### src/rtl/phase2speed_sched_pkg.sv
// Shared types and constants for the phase2speed round-robin scheduler.
package p2s_sched_pkg;

   // Scheduler sequence: grant, start pulse, latency wait, result hold.
   typedef enum logic [1:0] {
      IDLE  = 2'd0,
      ISSUE = 2'd1,
      WAIT  = 2'd2,
      DONE  = 2'd3
   } state_t;

   localparam int NCH_DEF     = 4;
   localparam int PHASE_W_DEF = 19;
   localparam int SPEED_W_DEF = 16;
   localparam int N_W_DEF     = 8;
   localparam int LAT_DEF     = 20;

   // Index width that never collapses to zero bits (NCH = 1 still needs a wire).
   function automatic int clog2_min1(input int v);
      return (v > 1) ? $clog2(v) : 1;
   endfunction

   localparam int CH_W = clog2_min1(NCH_DEF);

endpackage

### src/rtl/phase2speed_sched_rr_arbiter.sv
// Combinational round-robin arbiter: first requester at or above ptr, with wrap.
module rr_arbiter
   import p2s_sched_pkg::*;
#(
   parameter int NCH = 4,
   parameter int CW  = clog2_min1(NCH)
)(
   input  logic [NCH-1:0] req,
   input  logic [CW-1:0]  ptr,
   output logic [NCH-1:0] grant,
   output logic [CW-1:0]  idx,
   output logic           any
);

   // Walk the channels starting at ptr; the first hit wins and masks later ones.
   always_comb begin
      logic [CW-1:0] cand_s;
      logic          hit_s;
      grant  = '0;
      idx    = '0;
      any    = 1'b0;
      cand_s = '0;
      hit_s  = 1'b0;
      for (int i = 0; i < NCH; i++) begin
         cand_s        = CW'((int'(ptr) + i) % NCH);
         hit_s         = req[cand_s] & ~any;
         grant[cand_s] = grant[cand_s] | hit_s;
         idx           = hit_s ? cand_s : idx;
         any           = any | hit_s;
      end
   end

endmodule

### src/rtl/phase2speed_sched.sv
// Round-robin scheduler sharing one phase2speed converter among NCH channels.
// Each job: grant in IDLE, one-cycle start pulse, fixed LAT wait, result held
// until accepted. Optional per-channel result counters: define P2S_CHCNT_EN.
module phase2speed_sched
   import p2s_sched_pkg::*;
#(
   parameter int NCH     = 4,
   parameter int PHASE_W = 19,
   parameter int SPEED_W = 16,
   parameter int N_W     = 8,
   parameter int LAT     = 20,
   localparam int CHW    = clog2_min1(NCH),
   localparam int CNT_W  = clog2_min1(LAT)
)(
   input  logic                   clk,
   input  logic                   reset,
   input  logic                   cfg_en,
   input  logic [N_W-1:0]         cfg_n,
   input  logic [NCH-1:0]         req_valid,
   input  logic [NCH*PHASE_W-1:0] req_phase,
   output logic [NCH-1:0]         req_ready,
   output logic                   p2s_data_rdy,
   output logic [PHASE_W-1:0]     p2s_in_phasediff,
   output logic [N_W-1:0]         p2s_n,
   input  logic [SPEED_W-1:0]     p2s_out_speed,
   output logic                   res_valid,
   input  logic                   res_ready,
   output logic [CHW-1:0]         res_ch,
   output logic [SPEED_W-1:0]     res_speed,
   output logic                   busy
`ifdef P2S_CHCNT_EN
   ,output logic [NCH*16-1:0]     ch_cnt
`else
`endif
);

   state_t               state_r;
   state_t               next_s;
   logic [CHW-1:0]       rr_ptr_r;
   logic [CHW-1:0]       ch_r;
   logic [CNT_W-1:0]     cnt_r;
   logic [NCH-1:0]       grant_s;
   logic [CHW-1:0]       grant_idx_s;
   logic                 grant_any_s;
   logic                 start_s;
   logic                 last_s;
   logic                 hs_s;
   logic [PHASE_W-1:0]   phase_sel_s;

   rr_arbiter #(.NCH(NCH), .CW(CHW)) u_arb (
      .req   (req_valid),
      .ptr   (rr_ptr_r),
      .grant (grant_s),
      .idx   (grant_idx_s),
      .any   (grant_any_s)
   );

   assign start_s = (state_r == IDLE) & cfg_en & grant_any_s;
   assign last_s  = (state_r == WAIT) & (cnt_r == '0);
   assign hs_s    = res_valid & res_ready;

   // Grant is visible only in the IDLE cycle that wins, and never during reset.
   always_comb begin
      req_ready = '0;
      if (start_s && !reset) begin
         req_ready = grant_s;
      end else begin
         req_ready = '0;
      end
   end

   // One-hot mux of the granted channel's phase word.
   always_comb begin
      phase_sel_s = '0;
      for (int i = 0; i < NCH; i++) begin
         phase_sel_s = phase_sel_s | ({PHASE_W{grant_s[i]}} & req_phase[i*PHASE_W +: PHASE_W]);
      end
   end

   // Next-state decode for the job sequence.
   always_comb begin
      next_s = state_r;
      case (state_r)
         IDLE: begin
            if (start_s) next_s = ISSUE;
            else         next_s = IDLE;
         end
         ISSUE: next_s = WAIT;
         WAIT: begin
            if (last_s) next_s = DONE;
            else        next_s = WAIT;
         end
         DONE: begin
            if (hs_s) next_s = IDLE;
            else      next_s = DONE;
         end
         default: next_s = IDLE;
      endcase
   end

   // State register.
   always_ff @(posedge clk or posedge reset) begin
      if (reset) state_r <= IDLE;
      else       state_r <= next_s;
   end

   // Grant capture: start pulse, held converter inputs, channel and pointer.
   always_ff @(posedge clk or posedge reset) begin
      if (reset) begin
         p2s_data_rdy     <= 1'b0;
         p2s_in_phasediff <= '0;
         p2s_n            <= '0;
         ch_r             <= '0;
         rr_ptr_r         <= '0;
      end else begin
         p2s_data_rdy <= start_s;
         if (start_s) begin
            p2s_in_phasediff <= phase_sel_s;
            p2s_n            <= cfg_n;
            ch_r             <= grant_idx_s;
            rr_ptr_r         <= (grant_idx_s == CHW'(NCH-1)) ? '0 : grant_idx_s + CHW'(1);
         end
      end
   end

   // Conversion latency counter: loaded in ISSUE, counts down through WAIT.
   always_ff @(posedge clk or posedge reset) begin
      if (reset)                                  cnt_r <= '0;
      else if (state_r == ISSUE)                  cnt_r <= CNT_W'(LAT-1);
      else if (state_r == WAIT && cnt_r != '0)    cnt_r <= cnt_r - CNT_W'(1);
      else                                        cnt_r <= cnt_r;
   end

   // Result register: captured on the last wait cycle, held until accepted.
   always_ff @(posedge clk or posedge reset) begin
      if (reset) begin
         res_valid <= 1'b0;
         res_ch    <= '0;
         res_speed <= '0;
      end else if (last_s) begin
         res_valid <= 1'b1;
         res_ch    <= ch_r;
         res_speed <= p2s_out_speed;
      end else if (hs_s) begin
         res_valid <= 1'b0;
      end
   end

   // Busy tracks every non-IDLE state: set on grant, cleared on result handshake.
   always_ff @(posedge clk or posedge reset) begin
      if (reset)                          busy <= 1'b0;
      else if (start_s)                   busy <= 1'b1;
      else if (state_r == DONE && hs_s)   busy <= 1'b0;
   end

`ifdef P2S_CHCNT_EN
   // Per-channel delivered-result counters, wrapping at 16 bits.
   always_ff @(posedge clk or posedge reset) begin
      if (reset) begin
         ch_cnt <= '0;
      end else begin
         for (int i = 0; i < NCH; i++) begin
            if (hs_s && (res_ch == CHW'(i))) ch_cnt[i*16 +: 16] <= ch_cnt[i*16 +: 16] + 16'd1;
         end
      end
   end
`else
`endif

endmodule

### config.mk
export PLATFORM = ihp-sg13g2
export DESIGN_NAME = phase2speed_sched
export DESIGN_NICKNAME = d
export VERILOG_FILES = /design/src/rtl/phase2speed_sched_pkg.sv /design/src/rtl/phase2speed_sched_rr_arbiter.sv /design/src/rtl/phase2speed_sched.sv
export SDC_FILE = /design/constraint.sdc
export NUM_CORES = 1
export LEC_CHECK = 0
export BUFFER_PORTS_ARGS = -buffer_cell sg13g2_buf_4
export CAP_MARGIN = 20
export CORE_MARGIN = 20
export CORE_UTILIZATION = 43
export CTS_CLUSTER_SIZE = 7
export DETAILED_ROUTE_END_ITERATION = 7
export GPL_ROUTABILITY_DRIVEN = 0
export GPL_TIMING_DRIVEN = 0
export PLACE_DENSITY = 0.75
export SKIP_LAST_GASP = 1
export SLEW_MARGIN = 0
export SYNTH_ARGS = -nofsm -noshare
export SYNTH_HDL_FRONTEND = slang
export SYNTH_SLANG_ARGS = --single-unit
export TNS_END_PERCENT = 1
### constraint.sdc
create_clock -name clk -period 4.2 [get_ports clk]
set_input_delay 0.84 -clock clk [delete_from_list [all_inputs] [get_ports clk]]
set_output_delay 0.84 -clock clk [all_outputs]
set_load 0.005 [all_outputs]
# Yosys cells after proc, flatten, opt, wreduce, memory -nomap -nowiden
# Index checks and enable logic that the tools add are counted.
dict set report word_totals {
  n_memories 0
  ramBits 0
  latch_bits 0
  elab_cells 110
  romBits 0
  reg_bits 59
}
dict set report classes {
  magnitude_cmp 8
  n_reduce_logical 14
  n_div 0
  bitwise 25
  eq_ne 4
  mul 0
  n_shift 0
  add_sub_neg 5
  n_mux 43
}
# op count
set op_table {}
lappend op_table {{bitwise AND 19 bit} 4}
lappend op_table {{bitwise OR 19 bit} 3}
lappend op_table {{2-to-1 mux 1 bit} 18}
lappend op_table {{binary-select mux 1 bit (select 2 bit)} 8}
lappend op_table {{bitwise mux 4 bit} 3}
lappend op_table {{< comparator 2 x 3 -> 1 bit, second input constant} 4}
lappend op_table {{2-to-1 mux 2 bit} 6}
lappend op_table {{2-to-1 mux 5 bit} 2}
lappend op_table {{demux 1 bit (select 2 bit)} 4}
lappend op_table {{greater-or-equal comparator 2 x 1 -> 1 bit, second input constant} 4}
lappend op_table {{one-hot mux 2 bit (4 select lines)} 1}
lappend op_table {{bitwise AND 1 bit} 7}
lappend op_table {{logical AND 1 bit} 7}
lappend op_table {{bitwise OR 1 bit} 7}
lappend op_table {{== test 2 bit, second input constant} 3}
lappend op_table {{nonzero test 2 bit} 3}
lappend op_table {{zero test 5 bit} 1}
lappend op_table {{nonzero test 5 bit} 1}
lappend op_table {{subtractor 5 x 1 -> 5 bit, second input constant} 1}
lappend op_table {{adder 2 x 1 -> 2 bit, second input constant} 2}
lappend op_table {{adder 2 bit, second input constant} 2}
lappend op_table {{bitwise AND 4 bit} 1}
lappend op_table {{2-to-1 mux 4 bit} 1}
lappend op_table {{inverter 1 bit} 3}
lappend op_table {{3 further kinds} 3}

# Depth between registers and ports, before layout
# Gate-level depths: netlist of run 1.
dict set report logic_depth {
  word_depth 21
  ltp_mapped 7
  ltp_nobuf 5
}

# Modules after synthesis
# A second synthesis of run 1 with hierarchy kept.
dict set report hier_totals {
  cells_unflattened 260
  area_unflattened_um2 5309.3
}
# mod cells_each instances area_each_um2
set modules_own_cells {}
lappend modules_own_cells {phase2speed_sched 228 1 4984.5}
lappend modules_own_cells {rr_arbiter 32 1 324.8}

# Worst setup path after synthesis of run 1
# No wires, ideal clock.
dict set report synth_timing {
  path_kind {input to output}
  startpoint {in req_valid[3]}
  endpoint {out req_ready[2]}
  arrival_time_ns 1.353
  cell_stages 5
  slack_ns 2.007
  required_time_ns 3.360
  n_path_buf 1
  cell_sequence {a21o_1 a21o_1 a21oi_2 buf_2 and2_1}
}
dict set report synth_via {
  elab_chain_len 17
  word_cells_on_any_way 34
}
# item line_no
set synth_rtl {}
lappend synth_rtl {{from (decl)} phase2speed_sched.sv:19} ;# input logic [NCH-1:0] req_valid,
lappend synth_rtl {{binary-select mux 1 bit (select 2 bit)} phase2speed_sched_rr_arbiter.sv:26} ;# hit_s = req[cand_s] & ~any;
lappend synth_rtl {{2-to-1 mux 1 bit (not written as such)} phase2speed_sched_rr_arbiter.sv:26}
lappend synth_rtl {{bitwise OR 1 bit} phase2speed_sched_rr_arbiter.sv:27} ;# grant[cand_s] = grant[cand_s] | hit_s;
lappend synth_rtl {{bitwise AND 4 bit (no line)} n/a}
lappend synth_rtl {{binary-select mux 1 bit (select 2 bit)} phase2speed_sched_rr_arbiter.sv:27}
lappend synth_rtl {{2-to-1 mux 1 bit (not written as such)} phase2speed_sched_rr_arbiter.sv:27}
lappend synth_rtl {{bitwise OR 1 bit} phase2speed_sched_rr_arbiter.sv:27}
lappend synth_rtl {{bitwise mux 4 bit} phase2speed_sched_rr_arbiter.sv:27}
lappend synth_rtl {{binary-select mux 1 bit (select 2 bit)} phase2speed_sched_rr_arbiter.sv:27}
lappend synth_rtl {{2-to-1 mux 1 bit (not written as such)} phase2speed_sched_rr_arbiter.sv:27}
lappend synth_rtl {{bitwise OR 1 bit} phase2speed_sched_rr_arbiter.sv:27}
lappend synth_rtl {{bitwise mux 4 bit} phase2speed_sched_rr_arbiter.sv:27}
lappend synth_rtl {{binary-select mux 1 bit (select 2 bit)} phase2speed_sched_rr_arbiter.sv:27}
lappend synth_rtl {{2-to-1 mux 1 bit (not written as such)} phase2speed_sched_rr_arbiter.sv:27}
lappend synth_rtl {{bitwise OR 1 bit} phase2speed_sched_rr_arbiter.sv:27}
lappend synth_rtl {{bitwise mux 4 bit} phase2speed_sched_rr_arbiter.sv:27}
lappend synth_rtl {{2-to-1 mux 4 bit (*)} phase2speed_sched.sv:65} ;# if (start_s && !reset) begin
lappend synth_rtl {{to (decl)} phase2speed_sched.sv:21} ;# output logic [NCH-1:0] req_ready,
# Mark *: on every way between the ends. The rest lies on a longest branch, timed or not. The select of a mux whose other input is x is not followed.

# Final worst setup path of run 1
dict set report layout_timing {
  startpoint {in req_valid[1]}
  endpoint {out req_ready[2]}
}
# Same word-level chain as after synthesis.

==> impl_metrics.env, run 1 <==
export IMPL_critical_path_max_stage_delay_ps=150
export IMPL_wl_metal2_um=7340
export IMPL_clock_tree_root_cell="sg13g2_buf_4"
export IMPL_dpl_cell_count=450
export IMPL_metal3_length_um=6870
export IMPL_syn_instance_count=262
export IMPL_tap_cell_count=0
export IMPL_grt_setup_unrepaired="false"
export IMPL_grt_pass1_vias=3063
export IMPL_ys_seq_elements=59
export IMPL_die_area_um2=22500
export IMPL_postSynth_topFlopCell="sg13g2_dfrbpq_1"
export IMPL_fraction_of_layout_instances_using_a_drive_strength_above_1=0.411
export IMPL_ir_drop_uv=3550
export IMPL_path_clk_slew_ps=30
export IMPL_grt_antenna_before_repair=0
export IMPL_vias=2775
export IMPL_fin_setup_tns_ps=0
export IMPL_timing_critical_path_mode_cell="sg13g2_buf_4"
export IMPL_cts_resized=0
export IMPL_numCtsBuffers=17
export IMPL_setup_viol_count_final=0
export IMPL_h_tree_depth=4
export IMPL_maxCapViolations=0
export IMPL_r2r_slack_ps=2410
export IMPL_post_synthesis_instance_area_um2=5190
export IMPL_synthesis_nets=370
export IMPL_worst_reg_to_reg_path_cell_count=9
export IMPL_critical_path_n_buffers_inverters=4
export IMPL_violations="fanout limit"
export IMPL_power_density_nw_per_um2=156
export IMPL_coreArea_um2=11600
export IMPL_synthToLayoutAreaGrowth_pct=56.6
export IMPL_power_leakage_nw=292
export IMPL_setup_worst_path_class="in2out"
export IMPL_dp_final_hpwl_um=12100
export IMPL_synth_top_area_share=0.557
export IMPL_worstHoldPathType="reg2reg"
export IMPL_yosysWarnings=1
export IMPL_finalCoreUtilization=0.702
export IMPL_worst_slew_pin_transition_ps=293
export IMPL_stdcell_count=472
export IMPL_cpLargestDelayFamily="simple AND/OR/NAND/NOR gates"
export IMPL_yosysUniqueCellTypes=27
export IMPL_clock_fmax_mhz=397
export IMPL_startpoint_type="input port"
export IMPL_routed_wl_metal4_um=164
export IMPL_grt_pass1_wl_um=21800
export IMPL_data_arrival_critical_path_ps=1680
export IMPL_timing_final_max_slew_violations=0
export IMPL_drc=0
export IMPL_initial_core_util=0.448
export IMPL_dr_max_layer_used="Metal5"
export IMPL_fp_row_count=28
export IMPL_numPortBuffers=159
export IMPL_post_route_antenna_net_violation_count=0
export IMPL_postRouteWirelength_um=14400
export IMPL_most_frequent_cells_in_the_layout="sg13g2_buf_4 (160), sg13g2_dfrbpq_1 (59), sg13g2_a22oi_1 (39), sg13g2_inv_1 (34), sg13g2_buf_1 (32)"
export IMPL_routed_via_density=5.88
export IMPL_slew_limit_headroom=0.883
export IMPL_number_of_iterations_in_the_first_detailed_routing_pass=4
export IMPL_gr_usage_all_layers=0.0897
export IMPL_cp_cell_sequence="buf_4 > or4_1 > nand3_1 > buf_2 > buf_1 > nor2_1 > and2_1 > buf_4"
export IMPL_end_kind="output port"
export IMPL_drv_fanout=1
export IMPL_synth_largest_area_cell="sg13g2_dfrbpq_1"
export IMPL_tritoncts_num_sinks=59
export IMPL_clock_path_buffers=2
export IMPL_layout_cells_most_common="sg13g2_buf_4"
export IMPL_layout_worst_path_cycle_share=0.600
export IMPL_hp_start="ch_r[1]$_DFFE_PP0P_"
export IMPL_finalHoldViolCount=0
export IMPL_insertion_delay_to_the_later_sink_of_the_worst_skew_pair_ps=330
export IMPL_worst_hold_path_num_cells=2
export IMPL_worstReg2RegStart="state_r[1]$_DFF_PP0_"
export IMPL_worstPathRequired_ps=3360
export IMPL_postCtsHoldBufs=0
export IMPL_chipHeight_um=150
export IMPL_cts_tree="built"
export IMPL_fp_dieW_um=150
export IMPL_cpMaxStageDelayCell="sg13g2_nor2_1"
export IMPL_diodes=0
export IMPL_maximum_number_of_pins_on_one_net_before_global_route_repair=17
export IMPL_ys_top_cells_by_area="sg13g2_dfrbpq_1 (56%), sg13g2_mux2_1 (9.1%), sg13g2_a22oi_1 (8.2%)"
export IMPL_iteration_0_drc_markers=121
export IMPL_final_min_clock_period_ps=2520
export IMPL_post_drt_wl_per_cell_um=30.5
export IMPL_synth_seq_area_share=0.557
export IMPL_post_cts_setup_buffers=0
export IMPL_maximum_fanout_along_the_worst_path=8
export IMPL_floorplan_io_pins=160
export IMPL_clock_skew_after_layout_ps=2.53
export IMPL_synthesis_area_per_instance_um2=19.8
export IMPL_hold_end="ch_r[1]$_DFFE_PP0P_"
export IMPL_finalNetCount=577
export IMPL_grt_overflow_total=0
export IMPL_rr_endpoint="res_speed[6]$_DFFE_PP0P_"
export IMPL_run_status="finished with violations"
metrics by stage:
step           worst slack (ps)  hold slack (ps)  power, mW  instance area (um^2)
2_1_floorplan              2010              262      0.755                  5190
3_3_place_gp               1670              274      0.816                  7500
3_5_place_dp               1690              285      0.820                  7710
4_1_cts                    1680              293       1.27                  8130
5_1_grt                    1620              309       1.30                  8130
6_report                   1680              292       1.26                  8130
worst max-delay path by stage:
stage	startpoint	endpoint	slack, ps	cells after the start
2_1_floorplan	req_valid[3]	req_ready[2]	2010	5
3_3_place_gp	reset	res_speed[1]$_DFFE_PP0P_	1670	2
3_5_place_dp	req_valid[1]	req_ready[2]	1690	8
4_1_cts	req_valid[1]	req_ready[2]	1680	8
5_1_grt	req_valid[1]	req_ready[1]	1620	8
6_report	req_valid[1]	req_ready[2]	1680	8
sequential cells by signal, summed over array words and instances (netlist names):
signal / cells
p2s_n: 8
rr_ptr_r: 2
state_r: 2
res_valid: 1
cnt_r: 5
ch_r: 2
res_speed: 16
res_ch: 2
p2s_data_rdy: 1
p2s_in_phasediff: 19
busy: 1
Yosys cell counts (4+ instances only):
master and count:
sg13g2_and2_1 4, sg13g2_dfrbpq_1 59, sg13g2_nand2b_1 4, sg13g2_a21oi_1 8, sg13g2_inv_1 29, sg13g2_a21o_1 4
sg13g2_buf_2 10, sg13g2_a22oi_1 39, sg13g2_o21ai_1 13, sg13g2_mux2_1 26, sg13g2_a221oi_1 21, sg13g2_nor2_1 15
sg13g2_nand2_1 5
tightest hold or removal path, stage by stage, from the launching register on:
cell and delay (ps):
sg13g2_dfrbpq_1 180, sg13g2_nand2_1 40, sg13g2_o21ai_1 40
final cells by class:
type                       instances  area (um^2)
timing repair buffer             188         2520
multi-input combinational        156         1870
clock inverter                     5         27.2
clock buffer                      17          392
inverter                          29          158
sequential                        59         2890
buffer                            18          274
fill                             535         3460
report_power, final:
group	switching [mW]	internal [mW]
Sequential	0	0.729
Clock	0.162	0.290
Combinational	0.0287	0.0550
Total	0.190	1.07
layer usage:
layer	global-route usage	vias to the layer above
Metal1	-	1435
Metal5	0	-
Metal4	0	2
Metal3	0.152	55
Metal2	0.214	1283
cell families after synthesis:
kind of cell | synth area share
compound gates | 0.190
flops | 0.557
buf+inv | 0.0832
simple gates | 0.0762
mux | 0.0909
xor+xnor | 0.00280
Power figures use the tool's default switching activity.
==> run 2: changes to the inputs <==
--- a/config.mk
+++ b/config.mk
@@ -13,7 +13,7 @@
 export DETAILED_ROUTE_END_ITERATION = 7
 export GPL_ROUTABILITY_DRIVEN = 0
 export GPL_TIMING_DRIVEN = 0
-export PLACE_DENSITY = 0.75
+export PLACE_DENSITY = 0.78
 export SKIP_LAST_GASP = 1
 export SLEW_MARGIN = 0
 export SYNTH_ARGS = -nofsm -noshare
==> constraint.sdc (replaced) <==
create_clock -name clk -period 2.3 [get_ports clk]
set_input_delay 0.46 -clock clk [delete_from_list [all_inputs] [get_ports clk]]
set_output_delay 0.46 -clock clk [all_outputs]
set_load 0.005 [all_outputs]
==> run 2 against run 1 <==
The run still ends with fanout limit unresolved. Routed wire length grew 1.2%. Clock power is 80% higher. Sequential cell count did not move. Non-clock buffer count stayed put. Critical path depth is 1 higher. Via count grew 1.4%. Die area unchanged. Cell count is the same. Global-route usage about the same. Sequential power rose by 82%. Total power increased by 82%.
==> impl_metrics.env, run 2 (synthesized netlist as in run 1, its figures left out) <==
export IMPL_worst_reg_to_reg_path_cell_count=9
export IMPL_power_leakage_nw=297
export IMPL_grt_antenna_before_repair=0
export IMPL_clock_path_buffers=2
export IMPL_routed_via_density=5.96
export IMPL_clock_skew_after_layout_ps=2.64
export IMPL_end_kind="output port"
export IMPL_number_of_flip_flops_in_the_largest_register=19
export IMPL_vias=2815
export IMPL_wl_metal2_um=7160
export IMPL_die_area_um2=22500
export IMPL_cpLargestDelayFamily="buffers and inverters"
export IMPL_dpl_cell_count=450
export IMPL_dp_final_hpwl_um=12200
export IMPL_drc=0
export IMPL_stdcell_count=472
export IMPL_grt_pass1_wl_um=21500
export IMPL_fin_setup_tns_ps=0
export IMPL_data_arrival_critical_path_ps=1580
export IMPL_grt_busiest_layer="Metal2"
export IMPL_use_metal3=0.151
export IMPL_initial_core_util=0.448
export IMPL_slew_limit_headroom=0.888
export IMPL_chipHeight_um=150
export IMPL_cp_depth=9
export IMPL_setup_worst_path_class="reg2out"
export IMPL_worstPathRequired_ps=1840
export IMPL_run_status="finished with violations"
export IMPL_worst_slew_pin_transition_ps=281
export IMPL_largestRegisters="p2s_in_phasediff: 19 flops, res_speed: 16 flops, p2s_n: 8 flops"
export IMPL_critical_path_capture_point="req_ready[1]"
export IMPL_critical_path_max_stage_delay_ps=170
export IMPL_fp_row_count=28
export IMPL_drv_fanout=1
export IMPL_synthToLayoutAreaGrowth_pct=56.6
export IMPL_path_clk_slew_ps=30
export IMPL_cts_tree="built"
export IMPL_layout_cells_most_common="sg13g2_buf_4"
export IMPL_finalCoreUtilization=0.702
export IMPL_timing_final_max_slew_violations=0
export IMPL_power_switching_fraction=0.147
export IMPL_cpMaxStageDelayCell="sg13g2_dfrbpq_1"
export IMPL_gr_usage_all_layers=0.0894
export IMPL_largest_register_by_flop_count="p2s_in_phasediff"
export IMPL_fraction_of_layout_instances_using_a_drive_strength_above_1=0.411
export IMPL_worstHoldPathType="reg2reg"
export IMPL_p_comb_frac=0.067
export IMPL_floorplan_io_pins=160
export IMPL_most_frequent_cells_in_the_layout="sg13g2_buf_4 (160), sg13g2_dfrbpq_1 (59), sg13g2_a22oi_1 (39), sg13g2_inv_1 (34), sg13g2_buf_1 (32)"
export IMPL_cp_cell_sequence="buf_2 > buf_1 > nor2_1 > nand3_1 > buf_2 > buf_1 > nor2_1 > and2_1 > buf_4"
export IMPL_post_cts_setup_buffers=0
export IMPL_p_int_mw=1.96
export IMPL_finalWorstSetupSlack_ps=260
export IMPL_placement_stage_worst_setup_slack_ps=490
export IMPL_coreArea_um2=11600
export IMPL_ir_drop_uv=4480
export IMPL_grt_metal2_usage=0.214
export IMPL_finalNetCount=577
export IMPL_crit_start="state_r[1]$_DFF_PP0_"
export IMPL_total_power_mw=2.30
export IMPL_clock_tree_root_cell="sg13g2_buf_4"
export IMPL_setup_viol_count_final=0
export IMPL_power_density_nw_per_um2=283
export IMPL_cts_resized=0
export IMPL_h_tree_depth=4
export IMPL_grt_pass1_vias=2998
export IMPL_rr_endpoint="res_speed[2]$_DFFE_PP0P_"
export IMPL_grt_overflow_total=0
export IMPL_final_min_clock_period_ps=2040
export IMPL_violations="fanout limit"
export IMPL_iteration_0_drc_markers=147
export IMPL_grt_setup_unrepaired="false"
export IMPL_grt_metal4_usage=0
export IMPL_maximum_fanout_along_the_worst_path=8
export IMPL_startpoint_type="flip-flop"
export IMPL_routed_wl_metal4_um=279
export IMPL_postCtsHoldBufs=0
export IMPL_tap_cell_count=0
export IMPL_r2r_slack_ps=510
export IMPL_fp_dieW_um=150
export IMPL_switching_power_mw=0.338
export IMPL_clock_fmax_mhz=490
export IMPL_layout_worst_path_cycle_share=0.887
export IMPL_post_drt_wl_per_cell_um=30.9
export IMPL_insertion_delay_to_the_later_sink_of_the_worst_skew_pair_ps=330
export IMPL_critical_path_n_buffers_inverters=5
export IMPL_tritoncts_num_sinks=59
export IMPL_metal3_length_um=7080
export IMPL_maximum_number_of_pins_on_one_net_before_global_route_repair=17
export IMPL_clock_power_share=0.354
export IMPL_maxCapViolations=0
export IMPL_postRouteWirelength_um=14600
export IMPL_diodes=0
export IMPL_number_of_iterations_in_the_first_detailed_routing_pass=4
export IMPL_post_route_antenna_net_violation_count=0
export IMPL_numPortBuffers=159
export IMPL_seq_power_share=0.579
export IMPL_numCtsBuffers=17
export IMPL_worstReg2RegStart="state_r[1]$_DFF_PP0_"
export IMPL_finalHoldViolCount=0
## run 2: cell counts in the layout (fill, tap and decap cells not counted)
Identical to the previous run, type by type.
## run 2: stage by stage
step / instance area, um^2 / hold WS (ps)
after global placement: 7500 / 274
after global routing: 8130 / 288
final: 8130 / 287
after floorplan: 5190 / 262
after detailed placement: 7710 / 278
after CTS: 8130 / 288
## run 2: layout make-up
type	instances	area, um^2
Fill cell	521	3460
Sequential cell	59	2890
Timing Repair Buffer	188	2520
Multi-Input combinational cell	156	1870
Clock buffer	17	392
Buffer	18	274
Inverter	29	158
Clock inverter	5	27.2
## run 2: worst min-delay path by stage
stage | start | endpoint | slack [ps] | cells after the start
floorplan | ch_r[1]$_DFFE_PP0P_ | ch_r[1]$_DFFE_PP0P_ | 260 | 2
global placement | ch_r[1]$_DFFE_PP0P_ | ch_r[1]$_DFFE_PP0P_ | 270 | 2
detailed placement | ch_r[1]$_DFFE_PP0P_ | ch_r[1]$_DFFE_PP0P_ | 280 | 2
CTS | ch_r[1]$_DFFE_PP0P_ | ch_r[1]$_DFFE_PP0P_ | 290 | 2
global route | cfg_n[5] | p2s_n[5]$_DFFE_PP0P_ | 290 | 2
finish | ch_r[1]$_DFFE_PP0P_ | ch_r[1]$_DFFE_PP0P_ | 290 | 2
## run 2: worst register-to-register path, delay by kind of cell (launching register included)
kind          cells  stage delay (ps)
buf+inv           7             1100
mux               1              220
simple gates      1              190
flops             1              170
## run 2: per-layer routing
layer   vias up  share of wire
Metal4        4          0.019
Metal1     1438              -
Metal5        -         0.0031
Metal3       63           0.49
Metal2     1310           0.49
## run 2: power by group through the flow
stage          combinational (mW)  sequential, mW  clock [mW]
3_5_place_dp                0.153            1.34           0
4_1_cts                     0.154            1.33       0.833
6_report                    0.154            1.33       0.814
5_1_grt                     0.164            1.33       0.876
2_1_floorplan              0.0333            1.35           0
3_3_place_gp                0.142            1.35           0
==> run 3: changes to the inputs <==
--- a/config.mk
+++ b/config.mk
@@ -9,7 +9,6 @@
 export CAP_MARGIN = 20
 export CORE_MARGIN = 20
 export CORE_UTILIZATION = 43
-export CTS_CLUSTER_SIZE = 7
 export DETAILED_ROUTE_END_ITERATION = 7
 export GPL_ROUTABILITY_DRIVEN = 0
 export GPL_TIMING_DRIVEN = 0
@@ -18,5 +17,6 @@
 export SLEW_MARGIN = 0
 export SYNTH_ARGS = -nofsm -noshare
 export SYNTH_HDL_FRONTEND = slang
+export SYNTH_HIERARCHICAL = 1
 export SYNTH_SLANG_ARGS = --single-unit
 export TNS_END_PERCENT = 1
==> run 3 against run 2 <==
The run still ends with fanout limit unresolved. Non-clock buffer count fell by 3. Register-to-register slack gained 220 ps. Via count down 1.9%. Area after synthesis rose by 2.3%. Critical endpoint is now req_ready[2].
==> impl_metrics.env, run 3 <==
export IMPL_synth_seq_area_share=0.544
export IMPL_number_of_flip_flops_in_the_largest_register=19
export IMPL_slew_limit_headroom=0.902
export IMPL_worstPathRequired_ps=1840
export IMPL_syn_instance_count=260
export IMPL_chipHeight_um=151
export IMPL_number_of_iterations_in_the_first_detailed_routing_pass=4
export IMPL_synth_compound_gate_area_share=0.128
export IMPL_postCtsHoldBufs=0
export IMPL_n_fill_cell=517
export IMPL_p_int_mw=3.56
export IMPL_insertion_delay_to_the_later_sink_of_the_worst_skew_pair_ps=330
export IMPL_iteration_0_drc_markers=170
export IMPL_maximum_fanout_along_the_worst_path=8
export IMPL_violations="fanout limit"
export IMPL_startpoint_type="flip-flop"
export IMPL_seq_power_share=0.488
export IMPL_setup_worst_path_class="reg2out"
export IMPL_post_route_antenna_net_violation_count=0
export IMPL_end_kind="output port"
export IMPL_cp_cell_sequence="buf_16 > buf_1 > nor2_1 > a221oi_1 > nor2_1 > buf_1 > buf_1 > and2_1 > buf_4"
export IMPL_synthesis_nets=368
export IMPL_h_tree_depth=4
export IMPL_multiInputGateArea_um2=2120
export IMPL_timing_critical_path_mode_cell="sg13g2_buf_1"
export IMPL_most_frequent_cells_in_the_layout="sg13g2_buf_4 (163), sg13g2_dfrbpq_1 (59), sg13g2_mux2_1 (49), sg13g2_a22oi_1 (39), sg13g2_buf_1 (35)"
export IMPL_vias=2761
export IMPL_largestRegisters="p2s_in_phasediff: 19 flops, res_speed: 16 flops, p2s_n: 8 flops"
export IMPL_routed_via_density=5.90
export IMPL_maximum_number_of_pins_on_one_net_before_global_route_repair=17
export IMPL_metal3_length_um=7680
export IMPL_clock_path_buffers=2
export IMPL_grt_pass1_vias=3012
export IMPL_gr_usage_all_layers=0.0922
export IMPL_post_synthesis_instance_area_um2=5310
export IMPL_largest_family_of_logic_cells_by_synthesized_area="multiplexers"
export IMPL_tap_cell_count=0
export IMPL_post_synth_most_frequent_cells="sg13g2_dfrbpq_1 (59), sg13g2_mux2_1 (49), sg13g2_a22oi_1 (39), sg13g2_nand2_1 (22), sg13g2_nor2_1 (10)"
export IMPL_worst_slew_pin_transition_ps=247
export IMPL_timing_final_max_slew_violations=0
export IMPL_synthesis_area_per_instance_um2=20.4
export IMPL_diodes=0
export IMPL_worstHoldPathType="in2reg"
export IMPL_layout_cells_most_common="sg13g2_buf_4"
export IMPL_synthSimpleGateAreaFrac=0.101
export IMPL_p_comb_frac=0.334
export IMPL_switching_power_mw=1.06
export IMPL_dp_final_hpwl_um=12600
export IMPL_power_density_nw_per_um2=561
export IMPL_finalCoreUtilization=0.702
export IMPL_wl_metal2_um=6810
export IMPL_clock_fmax_mhz=469
export IMPL_initial_core_util=0.453
export IMPL_postRouteWirelength_um=14900
export IMPL_maxCapViolations=0
export IMPL_finalNetCount=573
export IMPL_numPortBuffers=159
export IMPL_synth_largest_area_cell="sg13g2_dfrbpq_1"
export IMPL_yosysUniqueCellTypes=26
export IMPL_drv_fanout=1
export IMPL_floorplan_io_pins=160
export IMPL_post_drt_wl_per_cell_um=31.8
export IMPL_clock_power_share=0.177
export IMPL_setup_viol_count_final=0
export IMPL_data_arrival_critical_path_ps=1670
export IMPL_finalHoldViolCount=0
export IMPL_yosys_cell_count_top_type="sg13g2_dfrbpq_1"
export IMPL_grt_pass1_wl_um=22100
export IMPL_critical_path_max_stage_delay_ps=240
export IMPL_cts_tree="built"
export IMPL_cpMaxStageDelayCell="sg13g2_buf_1"
export IMPL_grt_setup_unrepaired="false"
export IMPL_clock_skew_after_layout_ps=5.01
export IMPL_synthToLayoutAreaGrowth_pct=55.1
export IMPL_grt_overflow_total=0
export IMPL_fraction_of_layout_instances_using_a_drive_strength_above_1=0.397
export IMPL_tritoncts_num_sinks=59
export IMPL_post_synth_mux_area_share=0.167
export IMPL_ir_drop_uv=8290
export IMPL_ys_top_cells_by_area="sg13g2_dfrbpq_1 (54%), sg13g2_mux2_1 (17%), sg13g2_a22oi_1 (8.0%)"
export IMPL_clock_tree_root_cell="sg13g2_buf_4"
export IMPL_power_leakage_nw=303
export IMPL_layout_worst_path_cycle_share=0.927
export IMPL_power_switching_fraction=0.229
export IMPL_total_power_mw=4.62
export IMPL_path_clk_slew_ps=30
export IMPL_final_min_clock_period_ps=2130
export IMPL_run_status="finished with violations"
export IMPL_yosysWarnings=4
export IMPL_yosys_area_share_xor_xnor=0.00273
export IMPL_coreArea_um2=11700
export IMPL_fp_row_count=28
export IMPL_numCtsBuffers=17
export IMPL_fp_dieW_um=151
export IMPL_grt_antenna_before_repair=0
export IMPL_routed_wl_metal4_um=380
export IMPL_postSynth_topFlopCell="sg13g2_dfrbpq_1"
export IMPL_largest_register_by_flop_count="p2s_in_phasediff"
export IMPL_ys_seq_elements=59
export IMPL_drc=0
export IMPL_synth_top_area_share=0.544
export IMPL_die_area_um2=22800
export IMPL_regArea_um2=2890
-- run 3: cell types whose count changed after synthesis, moves of 6 or more --
| cell | before | now |
|---|---|---|
| sg13g2_a221oi_1 | 21 | 5 |
| sg13g2_inv_1 | 29 | 9 |
| sg13g2_buf_1 | 3 | 9 |
| sg13g2_mux2_1 | 26 | 49 |
| sg13g2_buf_2 | 10 | 0 |
| sg13g2_nand2_1 | 5 | 22 |
-- run 3: repair_timing --
| item | in CTS | in global routing |
|---|---|---|
| endpoints found under the setup margin | 0 | 1 |
| setup buffers | 0 | 0 |
| gates resized for setup | 0 | 1 |
-- run 3: worst paths after layout --
path                                              start  slack [ps]                               to  cells past startpoint
worst max-delay path            rr_ptr_r[1]$_DFFE_PP0P_         170                     req_ready[2]                      9
worst min-delay path                          res_ready         290            res_valid$_DFFE_PP0P_                      2
worst max register to register  rr_ptr_r[1]$_DFFE_PP0P_         730  p2s_in_phasediff[6]$_DFFE_PP0P_                     10
worst min register to register         busy$_DFFE_PP0P_         310                 busy$_DFFE_PP0P_                      1
max in group asynchronous                         reset        1130             p2s_n[7]$_DFFE_PP0P_                      6
min in group asynchronous                         reset         610             state_r[1]$_DFF_PP0_                      4
-- run 3: logic make-up after synthesis --
group	count (synthesis)
flip-flops	59
AO/OA/AOI/OAI	63
buffers and inverters	26
AND/OR/NAND/NOR	62
XOR/XNOR	1
multiplexers	49
-- run 3: stage by stage --
step	hold WS, ps	TNS, ps	worst slack [ps]	instance area, um^2	cells
2_1_floorplan	291	0	42.6	5310	260
3_3_place_gp	303	-2070	-518	7620	419
3_5_place_dp	306	0	283	7810	446
4_1_cts	279	0	108	8230	468
5_1_grt	261	0	35.2	8240	468
6_report	287	0	168	8240	468
-- run 3: critical path, delay by kind of cell (launching register included) --
kind / cells / cell delay (ps)
AND/OR/NAND/NOR: 3 / 320
flip-flops: 1 / 230
buffers and inverters: 5 / 700
AO/OA/AOI/OAI: 1 / 80
-- run 3: final cells by class --
type	instances	area share
inverters	9	0.00595
clock buffers	17	0.0476
clock inverters	5	0.00330
plain buffers	17	0.0302
repair buffers	186	0.304
flip-flops and latches	59	0.351
multi-input cells	175	0.258
-- run 3: power groups by stage --
stage | clock [mW] | combinational, mW | sequential [mW]
final | 0.819 | 1.55 | 2.26
after global placement | 0 | 1.48 | 2.27
after CTS | 0.835 | 1.56 | 2.27
after detailed placement | 0 | 1.56 | 2.27
after global routing | 0.879 | 1.68 | 2.31
after floorplan | 0 | 0.747 | 2.24
-- run 3: metal layers --
| layer | share of wire | up-vias | GRT usage |
|---|---|---|---|
| Metal1 | - | 1412 | - |
| Metal4 | 0.026 | 0 | 0.00369 |
| Metal3 | 0.52 | 75 | 0.164 |
| Metal5 | 0 | - | 0 |
| Metal2 | 0.46 | 1274 | 0.206 |
